## config.mk

```make
export PLATFORM = asap7
export DESIGN_NAME = onectr_nomem_datapath
export DESIGN_NICKNAME = d
export VERILOG_FILES = /design/src/rtl/onectr_pkg.sv /design/src/rtl/onectr_regfile.sv /design/src/rtl/onectr_nomem_datapath.sv
export SDC_FILE = /design/constraint.sdc
export NUM_CORES = 2
export LEC_CHECK = 0
export BUFFER_PORTS_ARGS = -buffer_cell BUFx2_ASAP7_75t_R
export CORE_ASPECT_RATIO = 0.6
export CORE_MARGIN = 1.5
export CORE_UTILIZATION = 64
export CORNER = WC
export DETAILED_ROUTE_END_ITERATION = 12
export GPL_TIMING_DRIVEN = 0
export HOLD_SLACK_MARGIN = 8.0
export PLACE_DENSITY = 0.83
export SLEW_MARGIN = 20
export SYNTH_ARGS = -nofsm -noshare
export SYNTH_HDL_FRONTEND = slang
export SYNTH_HIERARCHICAL = 1
export SYNTH_MINIMUM_KEEP_SIZE = 0
export SYNTH_SLANG_ARGS = --single-unit
```

## constraint.sdc

```tcl
# times in ps, capacitances in fF
create_clock -name clk -period 2280 [get_ports clk]
set_clock_uncertainty 5 [all_clocks]
set_input_delay 456 -clock clk [delete_from_list [all_inputs] [get_ports clk]]
set_output_delay 456 -clock clk [all_outputs]
set_load 1 [all_outputs]
```

## src/rtl/onectr_pkg.sv

```systemverilog
// Shared types and constants for the ones-counter datapath.
package onectr_pkg;

    localparam int NREGS = 16;
    localparam int ADDRW = $clog2(NREGS);

    typedef enum logic [2:0] {
        OP_PASS = 3'b000,
        OP_ADD  = 3'b001,
        OP_SUB  = 3'b010,
        OP_AND  = 3'b011,
        OP_OR   = 3'b100,
        OP_XOR  = 3'b101,
        OP_SHR  = 3'b110,
        OP_LSB  = 3'b111
    } op_t;

    // Values 4..15 of the select field are NOPs and have no enum member.
    typedef enum logic [3:0] {
        SEL_ALU = 4'h0,
        SEL_IN  = 4'h1,
        SEL_IMM = 4'h2,
        SEL_OUT = 4'h3
    } sel_t;

endpackage

```

## src/rtl/onectr_regfile.sv

```systemverilog
// 16-entry register file: two combinational read ports, one synchronous write port.
// A read of the address being written returns the old contents; the new value
// appears on the following cycle.
module onectr_regfile
    import onectr_pkg::*;
#(
    parameter int WIDTH = 64
) (
    input  logic             clk,
    input  logic             rst,
    input  logic             wen,
    input  logic [ADDRW-1:0] wa,
    input  logic [WIDTH-1:0] wd,
    input  logic [ADDRW-1:0] raa,
    input  logic [ADDRW-1:0] rab,
    output logic [WIDTH-1:0] rda,
    output logic [WIDTH-1:0] rdb
);

    logic [WIDTH-1:0] regs [NREGS];

    // Clear every entry on reset, otherwise perform the single write port update.
    always_ff @(posedge clk) begin
        if (rst) begin
            for (int i = 0; i < NREGS; i++) begin
                regs[i] <= '0;
            end
        end else if (wen) begin
            regs[wa] <= wd;
        end
    end

    assign rda = regs[raa];
    assign rdb = regs[rab];

endmodule

```

## src/rtl/onectr_nomem_datapath.sv

```systemverilog
// Datapath of the no-memory ones-counter: register file, ALU, zero flag,
// input latch and output register, executing one control word per clock.
module onectr_nomem_datapath
    import onectr_pkg::*;
#(
    parameter  int INPUTSIZE = 64,
    localparam int OUTSIZE   = $clog2(INPUTSIZE + 1)
) (
    input  logic                 clk,
    input  logic                 rst,
    input  logic                 start_i,
    input  logic [INPUTSIZE-1:0] InPort,
    input  logic [7:0]           Ctrl,
    input  logic [3:0]           Sel,
    input  logic                 Wen,
    input  logic [3:0]           WA,
    input  logic [3:0]           RAA,
    input  logic [3:0]           RAB,
    input  logic [2:0]           Op,
    output logic                 Flag,
    output logic [OUTSIZE-1:0]   OutPort
);

    logic [INPUTSIZE-1:0] a;
    logic [INPUTSIZE-1:0] b;
    logic [INPUTSIZE-1:0] alu_result;
    logic [INPUTSIZE-1:0] in_reg;
    logic [INPUTSIZE-1:0] imm;
    logic [INPUTSIZE-1:0] wr_data;
    logic                 rf_wen;
    logic                 alu_write;

    assign imm       = {{(INPUTSIZE-8){1'b0}}, Ctrl};
    assign alu_write = Wen && (Sel == SEL_ALU);

    onectr_regfile #(
        .WIDTH (INPUTSIZE)
    ) u_regfile (
        .clk (clk),
        .rst (rst),
        .wen (rf_wen),
        .wa  (WA),
        .wd  (wr_data),
        .raa (RAA),
        .rab (RAB),
        .rda (a),
        .rdb (b)
    );

    // ALU: all results wrap at the word width.
    always_comb begin
        alu_result = '0;
        case (op_t'(Op))
            OP_PASS: alu_result = a;
            OP_ADD:  alu_result = a + b;
            OP_SUB:  alu_result = a - b;
            OP_AND:  alu_result = a & b;
            OP_OR:   alu_result = a | b;
            OP_XOR:  alu_result = a ^ b;
            OP_SHR:  alu_result = a >> 1;
            OP_LSB:  alu_result = {{(INPUTSIZE-1){1'b0}}, a[0]};
            default: alu_result = '0;
        endcase
    end

    // Write-back source mux; only the three register-writing selects may write.
    always_comb begin
        wr_data = alu_result;
        rf_wen  = 1'b0;
        case (Sel)
            SEL_ALU: begin
                wr_data = alu_result;
                rf_wen  = Wen;
            end
            SEL_IN: begin
                wr_data = in_reg;
                rf_wen  = Wen;
            end
            SEL_IMM: begin
                wr_data = imm;
                rf_wen  = Wen;
            end
            default: begin
                wr_data = alu_result;
                rf_wen  = 1'b0;
            end
        endcase
    end

    // Input latch, zero flag and output register share the same reset and clock.
    always_ff @(posedge clk) begin
        if (rst) begin
            in_reg  <= '0;
            Flag    <= 1'b0;
            OutPort <= '0;
        end else begin
            if (start_i) begin
                in_reg <= InPort;
            end
            if (alu_write) begin
                Flag <= (alu_result == '0);
            end
            if (Sel == SEL_OUT) begin
                OutPort <= a[OUTSIZE-1:0];
            end
        end
    end

endmodule

```

==> results_dict.tcl <==
set metrics [dict create \
    outcome "finished, final reports clean" \
    clk_pin_slew_ps 26 \
    synth_nets 9902 \
    cp-end-kind "register" \
    drtPass1Iterations 5 \
    diodes 0 \
    place_worst_setup_slack_ps 168.7 \
    htree_levels 2 \
    r2r_end "Flag" \
    ios 103 \
    wl_m3_mm 17.82 \
    fin_nets 10070 \
    ys_top_cells_by_area "DFFHQNx1 28%, OA211x2 12%, NAND2x1 8.8%" \
    post-cts-setup-buffers 0 \
    grt_pass1_vias 90820 \
    synthToLayoutAreaGrowth_pct 4.243 \
    cts_buffers 55 \
    place.gp.congestion 0.7843 \
    synth_adder_area_share 0.004360 \
    peakVddDrop_uv 801.7 \
    critPathBufInv 7 \
    drive_gt1_frac 0.3905 \
    setup_viol 0 \
    coreArea_um2 1794 \
    p_leak_uw 16.14 \
    dp_cells 10280 \
    fillers 9326 \
    final_max_slew_viol_count 0 \
    p_sw_frac 0.3391 \
    vias 114600 \
    largest_register_ff_count 1024 \
    drtAntennaViolNets 0 \
    synthArstFlopShare 0 \
    dpl_cell_area_um2 1179 \
    die_x_um 57.97 \
    syn-cell-area_um2 1160 \
    cts_hold_buffers 0 \
    drv_cap 0 \
    num_rows 121 \
    power_frac_comb 0.341 \
    cts_root_buffer "BUFx16f" \
    worstPathMaxFanout 10 \
    switchingPower_uw 436.2 \
    yosysUniqueCellTypes 47 \
    clkPwrFrac 0.301 \
    yosys_most_used_dff "DFFHQNx1" \
    yosysWarnings 33 \
    wl_m2_mm 12.42 \
    detailed_place_hpwl_mm 39.03 \
    clkSinkCount 1096 \
    cts_tree "built" \
    critPathMaxStageDelay_ps 103 \
    grt-busiest-layer "M2" \
    rsz0062_at_grt "no" \
    tightestPinTransition_ps 291.3 \
    gr-total-overflow 0 \
    whs_ps 94.46 \
    routedWlPerCell_um 4.774 \
    syn-mean-instance-area_um2 0.1183 \
    min-delay-start "u_regfile/regs[14][62]" \
    cts_repair_resize_count 0 \
    yosysTopAreaCell "DFFHQNx1" \
    fin_crit_ps 2062 \
    synth_top_area_frac 0.2754 \
    hold_path_end "u_regfile/regs[14][62]" \
    min_path_cells 2 \
    routed_wirelength_mm 49.57 \
    crit_type "input pin to register" \
    synth-compound-area-share 0.3593 \
    p_int_uw 834.1 \
    worst_setup_path_start_kind "input pin" \
    fmax_mhz 485.1 \
    reg2reg_slack_ps 684 \
    relSlewSlack 0.08973 \
    grt_max_degree 27 \
    synth_comb_area_leader "compound AO/OA/AOI/OAI gates" \
    rr_worst_depth 23 \
    grt_usage 0.2670 \
    reg2reg_from "u_regfile/regs[7][3]" \
    setup_ws_ps 218.4 \
    die-area_um2 2086 \
    worstSkewPairLatency_ps 143 \
    synth_seq_area_share 0.2754 \
    initial_core_util 0.6468 \
    grt_use_m3 0.4093 \
    use_m4 0.2851 \
    m2_usage 0.5659 \
    wl_m4_mm 15.51 \
    die_y_um 35.98 \
    fin_cells 10380 \
    crit_family "simple AND/OR/NAND/NOR gates" \
    design_area_um2 1210 \
    grt_pass1_wl_mm 64.96 \
    drc 0 \
    synth_xor_area_frac 0.02437 \
    crit_required_ps 2380 \
    hold_path_class "register to register" \
    initialDrtViolationCount 4444 \
    synth_seq_cells 1096 \
    seqPwrFrac 0.358 \
    finalSetupTns_ps 0 \
    power_per_cell_area_nw_per_um2 1064 \
    slowest_stage "OR4x1" \
    synth_simple_gate_area_frac 0.2340 \
    io_buffer_count 97 \
    hold_viol_final 0 \
    cp.arrival_ps 2162 \
    min_period_over_period 0.9042 \
    synthCells 9806 \
    clockBufferDepth 3 \
    routed_via_density 11.04 \
]
-- worst max path at each step --
stage          startpoint  slack, ps                    end  cells past startpoint
6_report           RAB[1]        218                   Flag                     26
5_1_grt            RAB[1]        265  u_regfile/regs[4][61]                     27
4_1_cts            RAB[1]        314                   Flag                     27
3_5_place_dp       RAB[1]        169                   Flag                     27
3_3_place_gp       RAB[1]        178                   Flag                     26
2_1_floorplan      RAB[0]        510                   Flag                     29
-- cells by family (layout without fill, tap and decap cells) --
kind of cell / count (synthesis) / after routing
AO/OA/AOI/OAI: 3653 / 3653
flip-flops: 1096 / 1096
adder cells (fa/ha/maj): 38 / 38
XOR/XNOR: 176 / 176
buffers and inverters: 1811 / 2023
AND/OR/NAND/NOR: 3032 / 3032
-- layout by cell type, fill, tap and decap left out, drive strengths merged, types with 137 or more instances in the layout --
master  netlist  layout
AND2        204     204
AND3        545     545
AO21        583     583
BUF        1113    1303
DFFHQN     1096    1096
INV         698     718
NAND2      1169    1169
NOR2        449     449
OA21        757     757
OA211      1146    1146
OAI21       547     547
OAI22       137     137
OR3         350     350
-- stage by stage --
step	power (µW)	utilization
3_5_place_dp	889.6	0.6573
6_report	1287	0.6742
3_3_place_gp	884.8	0.6566
5_1_grt	1286	0.6742
4_1_cts	1254	0.6741
2_1_floorplan	795.8	-
-- power by group through the flow --
| stage | Clock [µW] | Combinational [µW] | Sequential [µW] |
|---|---|---|---|
| floorplan | 0 | 320 | 476 |
| global placement | 0 | 409 | 476 |
| detailed placement | 0 | 413 | 476 |
| CTS | 379 | 415 | 461 |
| global route | 392 | 434 | 460 |
| finish | 387 | 439 | 460 |
-- per-layer routing --
layer  share of wire  vias up
M1                 -    35250
M2              0.25    56860
M3              0.36    18250
M4              0.31     3197
M5             0.053      985
M6             0.024       33
M7           0.00052        -
-- cells in the mapped netlist, types with 3 or more instances --
cell      number
AND3x1       544
AND2x2       204
OR4x1        102
OA33x2       132
AND4x2         3
AO31x2        15
OA211x2     1146
OA21x2       757
NAND2x1     1169
AO22x1        52
AND5x1         8
AOI21x1       33
OR3x1        350
MAJx2         37
XNOR2x2      109
NAND3x1        9
OA22x2        14
AND4x1        77
XNOR2x1        4
OR5x1         29
BUFx2        868
AO221x1       91
OR2x2         62
AO32x1        84
AOI22x1        6
OAI22x1      137
NOR3x1        25
DFFHQNx1    1096
BUFx4f        24
AOI211x1      11
AO211x2       18
BUFx12f        5
AO21x1       583
BUFx3        179
AOI221x1       3
BUFx6f        37
OA31x2        19
OAI21x1      547
NOR2x1       449
XOR2x2        63
INVx1        696
-- worst reg2reg max path, stage by stage, from the launching register on --
cell and delay (ps):
DFFHQNx1 104, NAND2x1 24, OA211x2 61, OA33x2 61, AND3x1 46, BUFx3 53
OR4x1 99, BUFx3 66, OR3x1 49, BUFx2 60, NAND2x1 40, AND5x1 86
AND4x1 79, AND4x1 77, AO221x2 71, NOR3x1 25, OR3x1 47, OA33x2 75
OR5x1 76, OR5x1 92, OR5x1 76, OR4x1 56, OR4x1 99, AOI21x1 35
-- cell type report --
cell class	count	area, µm²	area share
plain buffers	1113	88.44	0.07311
repair buffers	109	8.471	0.007003
well taps	365	10.64	0.008799
multi-input cells	6899	721.8	0.5967
clock inverters	22	2.668	0.002206
inverters	698	30.56	0.02526
flip-flops and latches	1096	319.6	0.2642
clock buffers	81	27.45	0.02270
Note: power is estimated with default switching activity, not from simulation.
